File: config.mk
export PLATFORM = ihp-sg13g2
export DESIGN_NAME = data_array_refill_ctrl
export DESIGN_NICKNAME = d
export VERILOG_FILES = /design/src/rtl/data_array_refill_ctrl_pkg.sv /design/src/rtl/data_array_refill_ctrl_row_buffer.sv /design/src/rtl/data_array_refill_ctrl.sv
export SDC_FILE = /design/constraint.sdc
export NUM_CORES = 1
export LEC_CHECK = 0
export ABC_AREA = 1
export BUFFER_PORTS_ARGS = -buffer_cell sg13g2_buf_4
export CAP_MARGIN = 30
export CORE_AREA = 22 22 390 393
export CTS_CLUSTER_SIZE = 4
export DETAILED_ROUTE_END_ITERATION = 8
export DIE_AREA = 0 0 412 415
export MAX_ROUTING_LAYER = Metal4
export SLEW_MARGIN = 20
export SYNTH_ARGS = -nofsm -noshare
export SYNTH_HDL_FRONTEND = slang
export SYNTH_SLANG_ARGS = --single-unit
File: constraint.sdc
create_clock -name clock -period 4.8 [get_ports clock]
set_clock_uncertainty 0.1 [all_clocks]
set_input_delay 0.24 -clock clock [delete_from_list [all_inputs] [get_ports clock]]
set_output_delay 0.24 -clock clock [all_outputs]
set_load 0.02 [all_outputs]
File: src/rtl/data_array_refill_ctrl_pkg.sv
// Shared types and default geometry for the data-array refill controller.
// The controller assembles refill beats into a row and arbitrates the array against core accesses.
package data_array_refill_ctrl_pkg;

   localparam int DEF_ADDR_W = 9;
   localparam int DEF_BEAT_W = 64;
   localparam int DEF_BEATS  = 4;

   typedef enum logic [1:0] {
      IDLE  = 2'd0,
      FILL  = 2'd1,
      WRITE = 2'd2
   } state_t;

   // Beat counter width; a single-beat row still needs a 1-bit counter.
   function automatic int cnt_width(input int beats);
      return (beats > 1) ? $clog2(beats) : 1;
   endfunction

endpackage

File: src/rtl/data_array_refill_ctrl_row_buffer.sv
// Beat counter plus row assembly register for refill data.
// Each accepted beat lands at the slot selected by the counter, which wraps after the last beat.
module refill_row_buffer
   import data_array_refill_ctrl_pkg::*;
#(
   parameter int BEAT_W = DEF_BEAT_W,
   parameter int BEATS  = DEF_BEATS,
   parameter int ROW_W  = DEF_BEAT_W * DEF_BEATS
) (
   input  logic              clock,
   input  logic              reset,
   input  logic              beat_load,
   input  logic [BEAT_W-1:0] beat_data,
   output logic              last_beat,
   output logic [ROW_W-1:0]  row
);

   localparam int CNT_W = cnt_width(BEATS);

   logic [CNT_W-1:0] beat_cnt;

   assign last_beat = (beat_cnt == CNT_W'(BEATS - 1));

   always_ff @(posedge clock or posedge reset) begin
      if (reset) begin
         beat_cnt <= '0;
         row      <= '0;
      end else if (beat_load) begin
         for (int k = 0; k < BEATS; k++) begin
            if (beat_cnt == CNT_W'(k)) begin
               row[k*BEAT_W +: BEAT_W] <= beat_data;
            end
         end
         beat_cnt <= last_beat ? '0 : beat_cnt + 1'b1;
      end
   end

endmodule

File: src/rtl/data_array_refill_ctrl.sv
// Refill controller for a single-port data array: collects refill beats into a row,
// writes the row in one cycle, and passes core reads/writes straight through otherwise.
module data_array_refill_ctrl
   import data_array_refill_ctrl_pkg::*;
#(
   parameter int ADDR_W = DEF_ADDR_W,
   parameter int BEAT_W = DEF_BEAT_W,
   parameter int BEATS  = DEF_BEATS,
   parameter int ROW_W  = DEF_BEAT_W * DEF_BEATS
) (
   input  logic                 clock,
   input  logic                 reset,
   input  logic                 refill_valid,
   output logic                 refill_ready,
   input  logic [ADDR_W-1:0]    refill_idx,
   input  logic [BEAT_W-1:0]    refill_data,
   output logic                 refill_done,
   input  logic                 req_valid,
   output logic                 req_ready,
   input  logic                 req_write,
   input  logic [ADDR_W-1:0]    req_addr,
   input  logic [ROW_W/8-1:0]   req_wmask,
   input  logic [ROW_W-1:0]     req_wdata,
   output logic                 resp_valid,
   output logic [ROW_W-1:0]     resp_data,
   output logic                 RW0_en,
   output logic                 RW0_wmode,
   output logic [ADDR_W-1:0]    RW0_addr,
   output logic [ROW_W/8-1:0]   RW0_wmask,
   output logic [ROW_W-1:0]     RW0_wdata,
   input  logic [ROW_W-1:0]     RW0_rdata
);

   // Handshakes: a transfer happens on a rising edge where valid && ready;
   // valid never depends on ready, ready may depend on the request address.

   state_t              state_q, state_d;
   logic [ADDR_W-1:0]   idx_q;
   logic [ROW_W-1:0]    row;
   logic                last_beat;
   logic                beat_acc;
   logic                req_acc;
   logic                resp_valid_q;

   assign refill_ready = (state_q != WRITE);
   assign beat_acc     = refill_valid && refill_ready;
   assign refill_done  = (state_q == WRITE);

   // A core access to the row being filled would see stale data, so it waits for the write.
   assign req_ready = (state_q != WRITE) &&
                      !((state_q == FILL) && (req_addr == idx_q));
   assign req_acc   = req_valid && req_ready;

   refill_row_buffer #(
      .BEAT_W (BEAT_W),
      .BEATS  (BEATS),
      .ROW_W  (ROW_W)
   ) u_row_buffer (
      .clock     (clock),
      .reset     (reset),
      .beat_load (beat_acc),
      .beat_data (refill_data),
      .last_beat (last_beat),
      .row       (row)
   );

   always_ff @(posedge clock or posedge reset) begin
      if (reset) begin
         state_q      <= IDLE;
         idx_q        <= '0;
         resp_valid_q <= 1'b0;
      end else begin
         state_q      <= state_d;
         resp_valid_q <= req_acc && !req_write;
         if ((state_q == IDLE) && beat_acc) begin
            idx_q <= refill_idx;
         end
      end
   end

   always_comb begin
      state_d = state_q;
      case (state_q)
         IDLE, FILL: begin
            if (beat_acc) begin
               state_d = last_beat ? WRITE : FILL;
            end
         end
         WRITE:   state_d = IDLE;
         default: state_d = IDLE;
      endcase
   end

   // Array port: the refill write owns WRITE; otherwise an accepted core request drives it.
   always_comb begin
      RW0_en    = 1'b0;
      RW0_wmode = 1'b0;
      RW0_addr  = '0;
      RW0_wmask = '0;
      RW0_wdata = '0;
      if (state_q == WRITE) begin
         RW0_en    = 1'b1;
         RW0_wmode = 1'b1;
         RW0_addr  = idx_q;
         RW0_wmask = '1;
         RW0_wdata = row;
      end else if (req_acc) begin
         RW0_en    = 1'b1;
         RW0_wmode = req_write;
         RW0_addr  = req_addr;
         if (req_write) begin
            RW0_wmask = req_wmask;
            RW0_wdata = req_wdata;
         end
      end
   end

   assign resp_valid = resp_valid_q;
   assign resp_data  = resp_valid_q ? RW0_rdata : '0;

endmodule

* Yosys cells after proc, flatten, opt, wreduce, memory -nomap -nowiden
Cells that the tools add are included.
Storage, ports and cells: bits in registers 270, output and inout bits 559
Operators by class: add/sub/neg operators 1, eq/ne operators 8, multiplexer cells 17, reductions and logical operators 15
Operator list (number):
- 256-bit two-way mux | 4
- 32-bit two-way mux | 3
- 9-bit two-way mux | 2
- 9-bit == test | 1
- 2-bit two-way mux | 4
- 2-bit AND reduction | 4
- 2-bit == test (second input constant) | 3
- 1-bit logical AND | 6
- 2-bit by 1-bit == test with 1-bit output (second input constant) | 2
- 2-bit zero test | 2
- 1-bit two-way mux | 4
- 2-bit inequality test (second input constant) | 2
- 2-bit by 1-bit adder with 2-bit output (second input constant) | 1
- 1-bit zero test | 2
- 2-bit OR reduction | 1

* Depth between registers and ports, before layout
Gate-level depths: netlist of the first run.
word-level depth 7, depth in mapped cells 13

* Cells and area by module
A second synthesis of the first run with hierarchy kept.
Unflattened totals: cell total of the unflattened synthesis 2726, area, all modules 34087.1 µm²
By module, submodules not included:
- refill_row_buffer | times used 1, cells each 1118, area an instance 19962.0 µm²
- data_array_refill_ctrl | times used 1, cells each 1608, area an instance 14125.1 µm²

* Worst setup path before layout of the first run
OpenSTA, ideal clock, no wires.
kind in2out, from in req_addr[7], to out RW0_wdata[226], arrival 1047 ps, setup slack 3413 ps, stages 12, buffers on the path 4, path through buf_8 nand2_2 nand2_2 nor2_2 nand3_1 nor2b_2 nor3_2 buf_8 buf_16 buf_16 nand3_1 nand2_1
Between the ends: cells in the longest elaborated chain, start to end 7
RTL lines:
- start, declared | line data_array_refill_ctrl.sv:21 | input logic [ADDR_W-1:0] req_addr,
- 9-bit == test | line data_array_refill_ctrl.sv:51 | !((state_q == FILL) && (req_addr == idx_q));
- 1-bit logical AND | line data_array_refill_ctrl.sv:51
- 1-bit zero test | line data_array_refill_ctrl.sv:51
- 1-bit logical AND | line data_array_refill_ctrl.sv:50 | assign req_ready = (state_q != WRITE) &&
- 1-bit logical AND | line data_array_refill_ctrl.sv:52 | assign req_acc = req_valid && req_ready;
- 256-bit two-way mux | line data_array_refill_ctrl.sv:107 | end else if (req_acc) begin
- 256-bit two-way mux | line data_array_refill_ctrl.sv:101 | if (state_q == WRITE) begin
- end, declared | line data_array_refill_ctrl.sv:30 | output logic [ROW_W-1:0] RW0_wdata,
Every way passes these cells.

* Worst setup path in the final report of the first run
from reg state_q[1], to out RW0_wdata[35]
Between the ends: cells in the longest elaborated chain, start to end 7, elaborated cells on any way between the ends 9, classes of those cells 3 x eq/ne; 2 x mux; 4 x reduce/logical
RTL lines:
- start, declared | line data_array_refill_ctrl.sv:37 | state_t state_q, state_d;
- start signal, assigned | line data_array_refill_ctrl.sv:73 | state_q <= state_d;
- 2-bit by 1-bit == test with 1-bit output | line data_array_refill_ctrl.sv:51
- 1-bit logical AND | line data_array_refill_ctrl.sv:51
- 1-bit zero test | line data_array_refill_ctrl.sv:51
- 1-bit logical AND | line data_array_refill_ctrl.sv:50
- 1-bit logical AND | line data_array_refill_ctrl.sv:52
- 256-bit two-way mux | line data_array_refill_ctrl.sv:107
- 256-bit two-way mux * | line data_array_refill_ctrl.sv:101
Every way passes the cells marked *; elsewhere a longest branch is shown, timed or not.

==> impl_metrics.ini, run 1 <==
[logic_synthesis]
synth_net_count = 3147
synth_cells = 2516
synth.distinct_cells = 24
post_synth_instance_area_um2 = 33700
ys_seq_elements = 270
synth_sequential_area_ratio_pct = 39.3
ys_warn_count = 1
synthesis.area_per_instance_um2 = 13.4

[routing]
route.detailed.wl_per_inst_um = 40.1
dr_iter_0_viols = 1427
route.detailed.vias_per_inst = 5.60
drtAntennaViolNets = 0
drc = 0
wirelength_um = 159000
num_vias = 22200
firstDrtPassIters = 4

[clock_tree]
htreeDepth = 4
clock_tree_from_tritoncts = built
post_cts.repair.setup_buffers = 0
cts_made_buffers = 85
clk_latency_worst_skew_pair_ns = 0.32
tritoncts_sink_count = 270
longest_clk_path_bufs = 3
clkSlewWorstSetupHoldPaths_ns = 0.02
clock_tree.root_cell = buf_16

[final_layout]
area.growth.synth_to_final_pct = 60.7
fraction_of_layout_instances_using_a_drive_strength_above_1_pct = 38.8
post-route-util_pct = 40.2
number_of_nets_in_the_layout = 4587
layout_common_cells = 1190 x buf_4, 839 x nand2_1, 328 x inv_1
final_cell_area_um2 = 54200
layout.cells.most_common = buf_4
instances_no_fill = 3968

[run_status]
violations_in_the_final_reports = max-fanout violations
run_status = finished with violations

[timing]
setup_viol = 0
timing.fmax_mhz = 337
hold_violations = 0
maxSlewViolCount = 0
final_min_period_over_clock_period_pct = 61.9
final.hold.worst_slack_ns = 0.0750
rsz0062_at_grt = false
setup_slack_ns = 1.83
worst-slew-pin-transition_ns = 0.919
fin_crit_ns = 2.97
drv_fanout = 1
timing.max_slew.rel_slack_pct = 63.4
timing.setup.tns_ns = 0

[global_routing]
first_pass_grt_wire_length_um = 212000
antenna_violations_before_repair = 1
maximum_number_of_pins_on_one_net_before_global_route_repair = 17
number_of_global_route_vias_before_repair = 22000
grt_overflow = 0
grt_usage_pct = 16.2

[pwr]
vdd_drop_max_mv = 8.60
power.density_nw_per_um2 = 214
p_leak_nw = 5570
total_power_mw = 11.6

[placed_design]
dp_slack_ns = 2.13
io_buffer_count = 1189
dp_hpwl_um = 141000
place.gp.congestion = 0.981
detailed_place.area_um2 = 49000
placed_cells_incl_taps = 3826

[setup_path]
timing.critical_path.max_delay_family = buffers and inverters
worst_ep_required_time_ns = 4.46
biggest_cell_delay_along_the_critical_path_ns = 0.25
maximum_fanout_encountered_on_the_critical_timing_path = 8
worst-endpoint-arrival_ns = 2.63
end_kind = output pin
path_common_cell = buf_1
setup.worst_path.class = reg2out
number_of_buffer_and_inverter_stages_on_the_critical_path = 10
critical_path.cell_chain = inv_4 > nor2_2 > buf_1 > buf_1 > buf_1 > buf_1 > buf_1 > buf_1 > buf_1 > buf_1 > nand2_1 > nand2_2 > buf_4
critical-path-slowest-cell = buf_1
critPathLaunchType = register

[worst_hold_path]
timing.hold.worst.class = in2reg

[floorplan]
row_count = 97
die_h_um = 415
nWellTaps = 0
initial_utilization_pct = 25.0
core_area_um2 = 135000
floorplan.die.width_um = 412
die_area_um2 = 171000
boundaryPins = 1190

[run]
max_cap_viol_count = 0
==> logic make-up (layout without fill, tap and decap cells) <==
logic type	count (synthesis)	in the layout	share of synthesized area, %
other	0	1	0
AND/OR/NAND/NOR	1396	1396	34.1
flip-flops	270	270	39.3
XOR/XNOR	4	4	0.172
buffers and inverters	537	1988	18.2
AO/OA/AOI/OAI	309	309	8.32
==> tightest hold or removal path: stages <==
cell     delay [ns]
buf_4          0.06
inv_1          0.09
o21ai_1        0.08
==> power breakdown <==
| part | internal [mW] | switching [mW] |
|---|---|---|
| registers | 4.46 | 0.432 |
| clock network | 2.92 | 1.02 |
| logic | 1.18 | 1.56 |
==> worst paths after layout <==
check                      slack [ns]  cells after the start                     to                   from
min                              0.08                      3  u_row_buffer.row[214]        refill_data[22]
max reg2reg                      2.48                      9   u_row_buffer.row[46]             state_q[1]
max in group asynchronous        3.26                      7   u_row_buffer.row[88]                  reset
min in group asynchronous        0.18                      2  u_row_buffer.row[120]                  reset
max                              1.83                     13          RW0_wdata[35]             state_q[1]
min reg2reg                      0.18                      2  u_row_buffer.row[198]  u_row_buffer.row[198]
==> synthesized netlist by cell type, drive strengths merged <==
cell type,number,share of area (%)
inv,344,5.7
dfrbpq,270,39
nand2,1057,25
o21ai,268,7.2
buf,190,12
nand2b,1,0.027
nor2b,2,0.065
nand3,265,7.1
xnor2,4,0.17
nor3,3,0.10
a21oi,41,1.1
dlygate4sd2,3,0.13
nand4,1,0.032
nor2,67,1.6
==> per-layer routing <==
metal	share of wire (%)	GRT usage, %	wire, um	vias up
Metal5	0	-	0	-
Metal4	5.6	0.857	8910	0
Metal3	44	18.5	70500	729
Metal2	50	28.5	79800	10700
Metal1	-	-	-	10800
==> state kept, by name, indices dropped and copies added, names as in the netlist <==
signal and flops:
u_row_buffer.beat_cnt 2, idx_q 9, u_row_buffer.row 256, resp_valid 1
state_q 2
==> layout make-up <==
type,instances,area [um2]
inverter,344,1920
clock inverter,1,7.26
sequential,270,13200
fill,8510,80700
clock buffer,97,4400
antenna,1,5.44
timing repair buffer,1546,20300
multi-input combinational,1709,14300
==> timing repair <==
action	in CTS	in global routing
endpoints found under the hold margin	75	20
gates resized for setup	0	0
hold buffers	33	10
Note: power is estimated with default switching activity, not from simulation.
==> run 2: changes to the inputs <==
clock period = 2.97 ns   (was 4.8 ns; I/O delays follow)
==> run 2 against run 1 <==
Compared with the run above:
- the flow still finishes with violations (max-fanout violations)
- sequential power up 60%
- sequential cell count is the same
- via count increased by 1.2%
- power increased by 62%
- combinational power grew 64%
- critical path depth stayed put
- utilization is 0.56 points higher
- global-route usage rose by 0.15 points
- worst setup slack worse by 1.3 ns
- design area is 1.4% higher
- first-iteration DRC count increased by 18%
==> impl_metrics.ini, run 2 (synthesis gave the netlist of run 1 again) <==
[routing]
drc = 0
num_vias = 22500
route.detailed.wl_per_inst_um = 40.1
wirelength_um = 161000
dr_iter_0_viols = 1678
drtAntennaViolNets = 0
route.detailed.vias_per_inst = 5.60
firstDrtPassIters = 5

[setup_path]
worst-endpoint-arrival_ns = 2.15
crit-reg2reg-capture = u_row_buffer.row[159]
critPathLaunchType = register
critPathCapture = RW0_wdata[154]
end_kind = output pin
setup.worst_path.class = reg2out
worst-r2r-cell-count = 7
worst_ep_required_time_ns = 2.72
reg2reg_from = state_q[1]
crit_path_start = idx_q[6]
maximum_fanout_encountered_on_the_critical_timing_path = 8
setup.reg_to_reg.worst_slack_ns = 0.88

[clock_tree]
cts_made_buffers = 85
post_cts.repair.setup_buffers = 0
post_cts_resized = 0
clkSlewWorstSetupHoldPaths_ns = 0.02
tritoncts_sink_count = 270
clock_tree_from_tritoncts = built
longest_clk_path_bufs = 3
htreeDepth = 4
clock_tree.root_cell = buf_16
clk_latency_worst_skew_pair_ns = 0.32
cts_hold_repair_buffers = 70

[final_layout]
largest_register_ff_count = 256
number_of_nets_in_the_layout = 4633
num-fill-cells = 8489
layout.cells.most_common = buf_4
largestRegisters = u_row_buffer.row x256, idx_q x9
fraction_of_layout_instances_using_a_drive_strength_above_1_pct = 39.0
layout_common_cells = 1192 x buf_4, 839 x nand2_1, 328 x inv_1
largest-register = u_row_buffer.row
sequential_cell_area_um2 = 13200
multi_input_area_um2 = 14300
area.growth.synth_to_final_pct = 62.9

[timing]
setup_viol = 0
timing.setup.tns_ns = 0
rsz0062_at_grt = false
timing.max_slew.rel_slack_pct = 61.2
maxSlewViolCount = 0
fin_crit_ns = 2.40
hold_violations = 0
final.hold.worst_slack_ns = 0.0386
timing.fmax_mhz = 417
worst-slew-pin-transition_ns = 0.973
drv_fanout = 1
final_min_period_over_clock_period_pct = 80.7

[floorplan]
initial_utilization_pct = 25.0
die_h_um = 415
nWellTaps = 0
floorplan.die.width_um = 412
boundaryPins = 1190
core_area_um2 = 135000
die_area_um2 = 171000
row_count = 97

[pwr]
power.density_nw_per_um2 = 341
vdd_drop_max_mv = 8.15
p_leak_nw = 5530

[run_status]
violations_in_the_final_reports = max-fanout violations
run_status = finished with violations

[global_routing]
first_pass_grt_wire_length_um = 214000
maximum_number_of_pins_on_one_net_before_global_route_repair = 17
grt_usage_pct = 16.3
number_of_global_route_vias_before_repair = 22500
antenna_violations_before_repair = 2
grt_overflow = 0

[worst_hold_path]
timing.hold.worst.class = in2reg

[run]
max_cap_viol_count = 0

[placed_design]
place.gp.congestion = 0.994
dp_hpwl_um = 141000
io_buffer_count = 1189
[run 2: changes by cell type in the layout (fill, tap and decap cells not counted)]
| cell | before | now |
|---|---|---|
| buf_2 | 4 | 21 |
| buf_1 | 309 | 301 |
| buf_4 | 1190 | 1192 |
| dlygate4sd3_1 | 43 | 71 |
| antennanp | 1 | 2 |
| buf_8 | 0 | 7 |
[run 2: how the worst min path moves through the flow]
stage                                     from                     to  slack, ns  depth (start not counted)
final                           refill_data[2]  u_row_buffer.row[130]       0.04                          3
after global routing            refill_data[2]  u_row_buffer.row[130]      0.006                          3
after CTS                      refill_data[42]  u_row_buffer.row[170]      0.006                          3
after detailed placement  u_row_buffer.row[68]   u_row_buffer.row[68]       0.18                          2
after global placement     u_row_buffer.row[7]    u_row_buffer.row[7]       0.18                          2
after floorplan                  refill_idx[0]               idx_q[0]       0.16                          2
[run 2: through the flow]
step	std cells	instance area, um2	worst slack (ns)	power, mW	util, %
after floorplan	2516	33700	0.208	10.5	-
after global placement	3844	49300	0.777	12.2	36.6
after detailed placement	3844	49300	0.772	12.3	36.6
after CTS	4012	54900	0.425	18.8	40.7
after global routing	4013	54900	0.293	19.5	40.7
final	4015	54900	0.574	18.7	40.7
[run 2: final cells by class]
type | instances | area share [%]
repair buffers | 1592 | 38.2
flip-flops and latches | 270 | 24.1
clock buffers | 97 | 8.01
clock inverters | 1 | 0.0132
diodes | 2 | 0.0198
inverters | 344 | 3.50
multi-input cells | 1709 | 26.1
[run 2: power breakdown]
part           internal, mW  total, mW  switching, mW
logic                  1.97       4.49           2.52
clock network          4.72       6.41           1.69
registers              7.21       7.84          0.635
[run 2: routing by layer]
metal	track usage, %	vias up	wire length, um
Metal1	-	10900	-
Metal2	29.0	10900	81700
Metal3	18.8	731	71400
Metal4	0.409	0	7830
Metal5	-	-	0
[run 2: worst max-delay path: stages, from the launching register on]
cell and delay, ns:
dfrbpq_1 0.22, inv_4 0.05, nor2_1 0.05, nor2_1 0.04, nand2_2 0.03, nor2_2 0.03
nor2b_2 0.10, nor3_2 0.42, buf_8 0.24, buf_8 0.10, buf_1 0.14, nand3_1 0.16
nand2_2 0.11, buf_4 0.13
